==> config.mk <==
export PLATFORM = asap7
export DESIGN_NAME = mem_port_arbiter
export DESIGN_NICKNAME = d
export VERILOG_FILES = /design/src/rtl/mem_port_arbiter.sv
export SDC_FILE = /design/constraint.sdc
export NUM_CORES = 1
export LEC_CHECK = 0
export BUFFER_PORTS_ARGS = -buffer_cell BUFx2_ASAP7_75t_R
export CORE_MARGIN = 3
export CORE_UTILIZATION = 27
export CORNER = BC
export DETAILED_ROUTE_END_ITERATION = 10
export PLACE_DENSITY = 0.78
export REMOVE_ABC_BUFFERS = 1
export SLEW_MARGIN = 25
export SYNTH_ARGS = -nofsm -noshare
export SYNTH_HDL_FRONTEND = slang
export SYNTH_SLANG_ARGS = --single-unit
export TNS_END_PERCENT = 1
==> constraint.sdc <==
# times in ps, capacitances in fF
create_clock -name clk -period 180 [get_ports clk]
set_clock_uncertainty 15 [all_clocks]
set_input_delay 18 -clock clk [delete_from_list [all_inputs] [get_ports clk]]
set_output_delay 18 -clock clk [all_outputs]
set_load 5 [all_outputs]
==> src/rtl/mem_port_arbiter.sv <==
// mem_port_arbiter
// Shares one synchronous-read unified memory between two requesters.
// Port 0 (CPU core) has priority; a hold counter bounds how many
// consecutive port-0 grants port 1 can be made to wait through.
//
// Ports:
//   clk, reset_n                 clock, asynchronous active-low reset
//   m0_req/we/addr/wdata         port 0 request inputs
//   m0_gnt                       port 0 access performed this cycle
//   m0_rvalid/m0_rdata           port 0 read return (one cycle after gnt)
//   m1_*                         identical set for port 1
//   mem_we/mem_addr/mem_wdata    memory command, driven for the granted port
//   mem_rdata                    memory read data (valid cycle after address)
module mem_port_arbiter #(
  parameter int ADDR_W   = 32,
  parameter int DATA_W   = 32,
  parameter int MAX_HOLD = 4
) (
  input  logic              clk,
  input  logic              reset_n,
  input  logic              m0_req,
  input  logic              m0_we,
  input  logic [ADDR_W-1:0] m0_addr,
  input  logic [DATA_W-1:0] m0_wdata,
  output logic              m0_gnt,
  output logic              m0_rvalid,
  output logic [DATA_W-1:0] m0_rdata,
  input  logic              m1_req,
  input  logic              m1_we,
  input  logic [ADDR_W-1:0] m1_addr,
  input  logic [DATA_W-1:0] m1_wdata,
  output logic              m1_gnt,
  output logic              m1_rvalid,
  output logic [DATA_W-1:0] m1_rdata,
  output logic              mem_we,
  output logic [ADDR_W-1:0] mem_addr,
  output logic [DATA_W-1:0] mem_wdata,
  input  logic [DATA_W-1:0] mem_rdata
);

  localparam logic [3:0] MAX_HOLD_C = 4'(MAX_HOLD);

  logic [3:0] hold_cnt_r;
  logic       gnt0_s;
  logic       gnt1_s;
  logic       any_gnt_s;
  logic       mem_we_s;
  // Read tag kept one-hot: at most one of these is set, marking the owner
  // of the read issued in the previous cycle.
  logic       rvalid0_r;
  logic       rvalid1_r;

  // Grant decision: port 0 wins unless port 1 has waited out the hold budget.
  // Reset low forces both grants off irrespective of the request inputs.
  always_comb begin
    gnt0_s = 1'b0;
    gnt1_s = 1'b0;
    if (!reset_n) begin
      gnt0_s = 1'b0;
      gnt1_s = 1'b0;
    end else if (m0_req && m1_req) begin
      if (hold_cnt_r >= MAX_HOLD_C) begin
        gnt1_s = 1'b1;
      end else begin
        gnt0_s = 1'b1;
      end
    end else if (m0_req) begin
      gnt0_s = 1'b1;
    end else if (m1_req) begin
      gnt1_s = 1'b1;
    end else begin
      gnt0_s = 1'b0;
      gnt1_s = 1'b0;
    end
  end

  assign any_gnt_s = gnt0_s | gnt1_s;
  assign mem_we_s  = (gnt0_s & m0_we) | (gnt1_s & m1_we);

  // Memory command mux: port 1 only when it owns the cycle, else port 0.
  always_comb begin
    mem_addr  = m0_addr;
    mem_wdata = m0_wdata;
    if (gnt1_s) begin
      mem_addr  = m1_addr;
      mem_wdata = m1_wdata;
    end else begin
      mem_addr  = m0_addr;
      mem_wdata = m0_wdata;
    end
  end

  assign mem_we = mem_we_s;
  assign m0_gnt = gnt0_s;
  assign m1_gnt = gnt1_s;

  // Hold counter: counts port-0 grants taken while port 1 is waiting.
  always_ff @(posedge clk or negedge reset_n) begin
    if (!reset_n) begin
      hold_cnt_r <= 4'd0;
    end else if (gnt1_s || !m1_req) begin
      hold_cnt_r <= 4'd0;
    end else if (gnt0_s && (hold_cnt_r < MAX_HOLD_C)) begin
      hold_cnt_r <= hold_cnt_r + 4'd1;
    end else begin
      hold_cnt_r <= hold_cnt_r;
    end
  end

  // Read tag: remember which port issued a read so the next cycle's
  // memory data is attributed to it. Writes leave the tag clear.
  always_ff @(posedge clk or negedge reset_n) begin
    if (!reset_n) begin
      rvalid0_r <= 1'b0;
      rvalid1_r <= 1'b0;
    end else begin
      rvalid0_r <= any_gnt_s & ~mem_we_s & gnt0_s;
      rvalid1_r <= any_gnt_s & ~mem_we_s & gnt1_s;
    end
  end

  assign m0_rvalid = rvalid0_r;
  assign m1_rvalid = rvalid1_r;
  // Read data is broadcast; rvalid alone says whose it is.
  assign m0_rdata  = mem_rdata;
  assign m1_rdata  = mem_rdata;

endmodule

==> metrics.cfg, run 1 <==
[timing]
tns_ps=-2817
relSlewSlack_pct=88.6
drv_slew=0
rsz0062_at_grt=yes
finalCritPeriodShare_pct=127
fmax_mhz=4380
finalHoldViolations=0
holdWs_ps=4.89
fin_crit_ps=229
worst_slew_pin_slew_ps=36.4
setup-violations-final=66
finalWorstSetupSlack_ps=-48.5

[global_route]
overflow=0
grt_max_degree=31
grtUsageTotal_pct=7.90
grt_pass1_wl_mm=2.08
grt_pass1_vias=2910

[drt]
initialDrtViolationCount=42
viasPerCell=6.07
routedLengthm2_um=302
ant_nets=0
via_count=2764
routedWlPerCell_um=3.54
m4_length_um=468
drt_wl_total_mm=1.61
dr.pass1.iters=4
wl_m3_um=413
drc=0

[power]
finalPower_uw=430
intPower_uw=252
ir_drop_uv=2650
p_comb_share_pct=82.6
switching_share_pct=41.3
seqPwrFrac_pct=8.1
powerDensity_nw_per_um2=10600
leakage_nw=29.2
pwr-share-clk_pct=9.3
p_sw_uw=178

[cts]
cts_tree=done
clock_path_buffers=2
clkTransAtPathRegs_ps=9
cts_made_buffers=3
cts_root_buf=BUFx2
clock_latency_ps=27
htree_levels=1
clkSinkCount=6

[worst_hold_path]
min_path_type=in -> reg

[worst_setup_path]
max_stage_delay_ps=42
crit_path_end_kind=output pin
cp.buffers_inverters=3
critical_path.top_delay_family=buffers and inverters
timing.critical_path.mode_cell=BUFx12f
cp_slowest_cell=DFFASRHQNx1
crit_required_ps=147
path_cells=AND3x1, OR2x6, BUFx12f, BUFx12f, AO21x2, BUFx6f
crit_fanout=30
crit_type=reg -> out
critPathLaunchType=flip-flop
cp.arrival_ps=196

[finish]
synthToLayoutAreaGrowth_pct=79.6
finalNonFillerCells=455
antenna_cells=0
nets=559
final_cell_area_sq_um=40.4
drive_above_1_share_pct=87.0
final_util_pct=51.5

[floorplan]
ioPinCount=299
initial_core_util_pct=28.7
num_rows=32
die_area_sq_um=229
die-height_um=15.1
core_area_sq_um=78.4
fp.dieW_um=15.1

[run_status]
violations=negative setup slack
status=finished with violations

[synthesis]
ys_seq_elements=6
seq_area_frac_synth_pct=10.1
syn_inst=237
ys_warn_count=1
synth_area_per_cell_sq_um=0.0949
netlist_area_sq_um=22.5
synth.distinct_cells=20

[placement]
port_buffers=202
hpwl_mm=1.37
dp_cells=438
post_dp_cell_area_sq_um=34.0
routabilityCongestion=0.571
dp_slack_ps=-29.2

[flow_run]
cap_violations=0

-- cell usage after synthesis --
| master | instances | area (sq um) |
|---|---|---|
| OA21x2 | 1 | 0.102 |
| AO21x2 | 40 | 4.08 |
| INVx1 | 5 | 0.219 |
| NOR2x1 | 2 | 0.175 |
| DFFASRHQNx1 | 6 | 2.27 |
| XOR2x2 | 1 | 0.160 |
| BUFx3 | 2 | 0.175 |
| XNOR2x2 | 1 | 0.160 |
| TIEHIx1 | 1 | 0.0437 |
| BUFx6f | 4 | 0.583 |
| BUFx2 | 71 | 5.18 |
| AO22x1 | 1 | 0.131 |
| INVx3 | 1 | 0.0729 |
| AND2x2 | 68 | 5.95 |
| OR2x6 | 1 | 0.175 |
| BUFx12f | 1 | 0.262 |
| NAND2x1 | 2 | 0.175 |
| AND3x1 | 2 | 0.175 |
| OAI21x1 | 1 | 0.117 |
| AO21x1 | 26 | 2.27 |
-- routing by layer --
metal	up-vias	global-route usage, %
M7	-	0
M6	6	5.71
M5	70	8.13
M4	199	12.7
M3	297	9.07
M2	1192	8.09
M1	1000	-
-- power groups by stage --
stage | clock network (mW) | logic, mW | registers, mW
finish | 0.0401 | 0.355 | 0.0349
global route | 0.0422 | 0.368 | 0.0350
CTS | 0.0404 | 0.350 | 0.0349
detailed placement | 0 | 0.293 | 0.0355
global placement | 0 | 0.291 | 0.0355
floorplan | 0 | 0.159 | 0.0353
-- path summary, 6_finish.rpt --
path,start,to,slack [ps],depth (start not counted)
setup / recovery,hold_cnt_r[3],mem_wdata[28],-49,6
setup reg to reg,hold_cnt_r[2],m0_rvalid,40,4
max in group asynchronous,reset_n,hold_cnt_r[2],126,4
min in group asynchronous,reset_n,m1_rvalid,9,4
hold / removal,m0_req,m0_rvalid,5,3
hold reg to reg,hold_cnt_r[3],hold_cnt_r[3],37,2
-- state kept, by name, summed over array words and instances, names as in the netlist --
signal,flops
hold_cnt_r,4
m1_rvalid,1
m0_rvalid,1
-- kinds of logic (layout without fill, tap and decap cells) --
group           Yosys count  after routing  share of synthesized area (%)
compound gates           69             69                           29.8
flops                     6              6                           10.1
buf+inv                  84            233                           28.9
xor+xnor                  2              2                           1.43
simple gates             75             75                           29.6
other cells               1              6                          0.195
-- area by class of cell --
| cell class | instances | area, sq um |
|---|---|---|
| sequential | 6 | 2.27 |
| tie | 6 | 0.262 |
| clock buffer | 3 | 0.219 |
| multi-input combinational | 146 | 14.8 |
| fill | 409 | 38.0 |
| inverter | 6 | 0.365 |
| timing repair inverter | 1 | 0.0875 |
| timing repair buffer | 223 | 20.5 |
| tap | 64 | 1.87 |
-- worst register-to-register path, stage by stage (launching register included) --
cell,delay (ps)
DFFASRHQNx1,42
BUFx3,17
AO21x1,14
AND3x1,22
AND2x2,17
-- layout by cell type, fill, tap and decap left out, types with 2 or more instances in the layout --
master	synthesis	layout
AO21x1	26	26
AND3x1	2	2
NOR2x1	2	2
BUFx4f	0	21
AND2x4	0	20
BUFx3	2	33
BUFx6f	4	23
BUFx12f	1	6
NAND2x1	2	2
AO21x2	40	40
BUFx2	71	143
DFFASRHQNx1	6	6
AND2x2	68	48
INVx1	5	5
TIEHIx1	1	6
-- what timing repair did --
action	in CTS	in global routing
cloned	7	1
setup buffers	1	0
hold buffers	5	0
resized for setup	151	20
pin swaps	3	7
setup endpoints to repair	66	67
endpoints found under the hold margin	8	0
No activity file was read; power rests on OpenSTA's default activity.
==> inputs of run 2 (changes only) <==
- CORE_MARGIN: 3 -> 1
- SLEW_MARGIN: 25 -> default
==> run 2 against run 1 <==
The run still ends with negative setup slack unresolved. Final area shrank 5.1%. Wire length down 28%. Sequential share of layout area increased by 0.30 points. Worst hold slack lost 0.44 ps. Via count grew 1.0%. Final cell count up 1.1%. Die area decreased by 46%. Clock power fell by 2%. Non-clock buffer count up 3. Global-route usage is 2.9 points higher.
==> metrics.cfg, run 2 (synthesis gave the netlist of run 1 again) <==
[worst_setup_path]
crit_type=reg -> out
timing.critical_path.mode_cell=BUFx3
cp.arrival_ps=190
r2r_cells=4
critPathLaunchType=flip-flop
rr_endpoint=m1_rvalid
max_stage_delay_ps=42
reg2reg_slack_ps=28
cp_slowest_cell=DFFASRHQNx1
crit_required_ps=147
path_cells=AND3x1, OR2x6, BUFx3, BUFx6f, AO21x2, BUFx3
rr_startpoint=hold_cnt_r[2]
crit_fanout=22
crit_path_end_kind=output pin

[finish]
final_common_cell=BUFx2
antenna_cells=0
nets=562
largest_reg_flops=4
finalNonFillerCells=460
top_register=hold_cnt_r
final_cell_area_sq_um=38.3
drive_above_1_share_pct=87.1
final_util_pct=47.4
synthToLayoutAreaGrowth_pct=70.4
final_cell_mix=BUFx2, AND2x2, BUFx3

[drt]
wl_m3_um=344
drt_wl_total_mm=1.16
routedLengthm2_um=299
ant_nets=0
viasPerCell=6.07
routedWlPerCell_um=2.52
initialDrtViolationCount=21
drc=0
via_count=2793
dr.pass1.iters=4
m4_length_um=296

[cts]
clock_path_buffers=2
htree_levels=1
clkSinkCount=6
clock_latency_ps=26
cts_made_buffers=3
clkTransAtPathRegs_ps=9
cts_tree=done
cts_root_buf=BUFx2

[global_route]
grt_pass1_wl_mm=1.60
grt_pass1_vias=2860
grt_max_degree=30
grtUsageTotal_pct=10.8
overflow=0

[floorplan]
initial_core_util_pct=27.8
ioPinCount=299
die_area_sq_um=124
fp.dieW_um=11.1
core_area_sq_um=80.8
num_rows=33
die-height_um=11.1

[timing]
finalWorstSetupSlack_ps=-43.3
finalCritPeriodShare_pct=124
worst_slew_pin_slew_ps=52.5
relSlewSlack_pct=83.6
rsz0062_at_grt=yes
drv_slew=0
tns_ps=-2666
holdWs_ps=4.45
setup-violations-final=66
fin_crit_ps=223
fmax_mhz=4480
finalHoldViolations=0

[run_status]
status=finished with violations
violations=negative setup slack

[power]
p_comb_share_pct=81.7
p_sw_uw=168
ir_drop_uv=2500
intPower_uw=239
seqPwrFrac_pct=8.6
leakage_nw=26.0
finalPower_uw=407
pwr-share-clk_pct=9.7
switching_share_pct=41.3
powerDensity_nw_per_um2=10600

[placement]
port_buffers=202
post_dp_cell_area_sq_um=34.4
dp_slack_ps=-23.0
dp_cells=444
routabilityCongestion=0.646
hpwl_um=980

[worst_hold_path]
holdPathEnd=m0_rvalid
min_path_cells=3
min_path_type=in -> reg
hold_start=m0_req

[flow_run]
cap_violations=0

run 2: changes by cell type in the layout (fill, tap and decap cells not counted):
cell / before / now
AND2x2: 48 / 67
AND2x4: 20 / 1
BUFx12f: 6 / 2
BUFx3: 33 / 52
BUFx4f: 21 / 17
BUFx6f: 23 / 15
run 2: how the worst max path moves through the flow:
stage	start	end	slack, ps	cells after the start
after floorplan	hold_cnt_r[2]	mem_addr[17]	-63	5
final	hold_cnt_r[2]	mem_addr[0]	-43	6
after CTS	hold_cnt_r[3]	mem_wdata[16]	-43	7
after global routing	hold_cnt_r[3]	mem_wdata[6]	-49	7
after global placement	hold_cnt_r[3]	mem_addr[2]	-23	7
after detailed placement	hold_cnt_r[3]	mem_addr[2]	-23	7
run 2: repair_timing:
item,CTS,global route
gates resized for setup,120,2
setup buffers,0,0
gates cloned,8,0
endpoints found under the setup margin,66,67
hold buffers,5,0
endpoints found under the hold margin,8,0
pin swaps,2,1
run 2: cell type report:
type	count	area (sq um)
Tap cell	66	1.92
Timing Repair inverter	1	0.0875
Clock buffer	3	0.219
Sequential cell	6	2.27
Timing Repair Buffer	226	19.4
Fill cell	451	42.5
Multi-Input combinational cell	146	13.7
Inverter	6	0.365
Tie cell	6	0.262
run 2: per-layer routing:
metal  global-route usage [%]  up-vias  part of all wire [%]
M1                          -     1006                     -
M2                       16.0     1220                    26
M3                       14.7      320                    30
M4                       13.6      200                    25
M5                       7.84       41                    14
M6                       4.81        6                   4.1
M7                      0.475        -                  0.43
run 2: worst max-delay path: cells and delay by family, from the launching register on:
family	cells	cell delay, ps
DFF	1	42
AOI/OAI and AO/OA	1	21
buffers and inverters	3	52
and+or+nand+nor	2	43
run 2: power by group through the flow:
stage / logic, mW / clock network (mW) / registers, mW
6_report: 0.333 / 0.0394 / 0.0349
4_1_cts: 0.333 / 0.0400 / 0.0349
5_1_grt: 0.343 / 0.0426 / 0.0350
3_3_place_gp: 0.288 / 0 / 0.0354
3_5_place_dp: 0.290 / 0 / 0.0354
2_1_floorplan: 0.159 / 0 / 0.0353
==> inputs of run 3 (changes only) <==
- SKIP_CTS_REPAIR_TIMING: default -> 1
==> run 3 against run 2 <==
The flow still finishes with violations (negative setup slack). Via count up 0.68%. Register-to-register slack is essentially flat. Fmax fell by 1.2%. Final cell count unchanged. Setup slack got worse by 2.8 ps. Global-route usage fell by 0.90 points. Critical path depth increased by 1. Clock power barely moved. Critical endpoint is now mem_addr[5]. Highest routed layer unchanged.
==> metrics.cfg, run 3 (synthesis gave the netlist of run 1 again) <==
[power]
pwr-share-clk_pct=9.5
ir_drop_uv=2530
p_sw_uw=171
powerDensity_nw_per_um2=10500
switching_share_pct=41.1
seqPwrFrac_pct=8.4
p_comb_share_pct=82.1
intPower_uw=245
finalPower_uw=416
leakage_nw=28.1

[drt]
routedLengthm2_um=296
wl_m3_um=346
ant_nets=0
viasPerCell=6.11
via_count=2812
initialDrtViolationCount=47
routedWlPerCell_um=2.52
drt_wl_total_mm=1.16
drc=0
dr.pass1.iters=4
m4_length_um=294

[placement]
dp_slack_ps=-23.0
dp_cells=444
routabilityCongestion=0.646
post_dp_cell_area_sq_um=34.4
hpwl_um=980
port_buffers=202

[timing]
drv_slew=0
fmax_mhz=4420
finalHoldViolations=0
relSlewSlack_pct=83.4
rsz0062_at_grt=yes
fin_crit_ps=226
worst_slew_pin_slew_ps=53.1
finalCritPeriodShare_pct=126
setup-violations-final=66
holdWs_ps=4.67
tns_ps=-2798
finalWorstSetupSlack_ps=-46.1

[worst_setup_path]
rr_endpoint=m1_rvalid
cp.arrival_ps=193
crit_required_ps=147
crit_type=reg -> out
startpoint=hold_cnt_r[2]
r2r_cells=4
critPathCapture=mem_addr[5]
crit_path_end_kind=output pin
rr_startpoint=hold_cnt_r[2]
reg2reg_slack_ps=27
critPathLaunchType=flip-flop
crit_fanout=7

[cts]
cts_root_buf=BUFx2
htree_levels=1
cts_tree=done
clkSinkCount=6
clock_latency_ps=27
clkTransAtPathRegs_ps=9
clock_path_buffers=2
cts_made_buffers=3

[worst_hold_path]
min_path_cells=3
min_path_type=in -> reg

[finish]
largest_reg_flops=4
area.sequential_sq_um=2.27
top_register=hold_cnt_r
multiInputGateArea_sq_um=14.8
finalNonFillerCells=460
nFillCells=435
final_cell_area_sq_um=39.7
final_util_pct=49.1
final_cell_mix=BUFx2, BUFx3, AND2x2
drive_above_1_share_pct=87.1
antenna_cells=0
synthToLayoutAreaGrowth_pct=76.6
final_common_cell=BUFx2
nets=562

[flow_run]
cap_violations=0

[run_status]
status=finished with violations
violations=negative setup slack

[floorplan]
initial_core_util_pct=27.8
ioPinCount=299
fp.dieW_um=11.1
die_area_sq_um=124
core_area_sq_um=80.8
num_rows=33
die-height_um=11.1

[global_route]
grt_max_degree=30
overflow=0
grt_pass1_vias=2726
grt_pass1_wl_mm=1.48
grtUsageTotal_pct=9.89

## run 3: changes by cell type in the layout (fill, tap and decap cells not counted), moves of 3 or more
cell / change
BUFx12f: +3
BUFx4f: -15
BUFx3: +3
AND2x4: +18
BUFx6f: +5
AND2x2: -18
BUFx2: +4
## run 3: cell type report
| type | instances | area share [%] |
|---|---|---|
| repair buffers | 226 | 49.8 |
| multi-input cells | 146 | 37.2 |
| flip-flops and latches | 6 | 5.73 |
| well taps | 66 | 4.85 |
| inverters | 6 | 0.918 |
| tie cells | 6 | 0.661 |
| clock buffers | 3 | 0.551 |
| repair inverters | 1 | 0.257 |
## run 3: power groups by stage
stage	clock network (mW)	registers (mW)	logic [mW]
after floorplan	0	0.0353	0.159
after global placement	0	0.0354	0.288
after detailed placement	0	0.0354	0.290
after CTS	0.0400	0.0349	0.290
after global routing	0.0425	0.0350	0.352
final	0.0396	0.0349	0.342
## run 3: layer usage
layer / GRT usage, % / up-vias / part of all wire [%]
M2: 15.0 / 1236 / 26
M6: 4.81 / 14 / 4.5
M5: 7.19 / 44 / 14
M7: 0.475 / - / 0.52
M4: 13.6 / 208 / 25
M1: - / 1006 / -
M3: 12.1 / 304 / 30
## run 3: worst max-delay path, cell delays in order, from the launching register on
cell         delay (ps)
DFFASRHQNx1          42
AND3x1               23
OR2x6                23
INVx5                11
BUFx12f              15
AND2x2               14
AO21x2               17
BUFx3                16
## run 3: how the worst min path moves through the flow
stage                          endpoint  slack [ps]    start
after floorplan           hold_cnt_r[0]         -14  reset_n
after global placement        m1_rvalid          13    m1_we
after detailed placement      m1_rvalid          13    m1_we
after CTS                 hold_cnt_r[0]         -16  reset_n
after global routing          m0_rvalid           4   m0_req
final                         m0_rvalid           5   m0_req
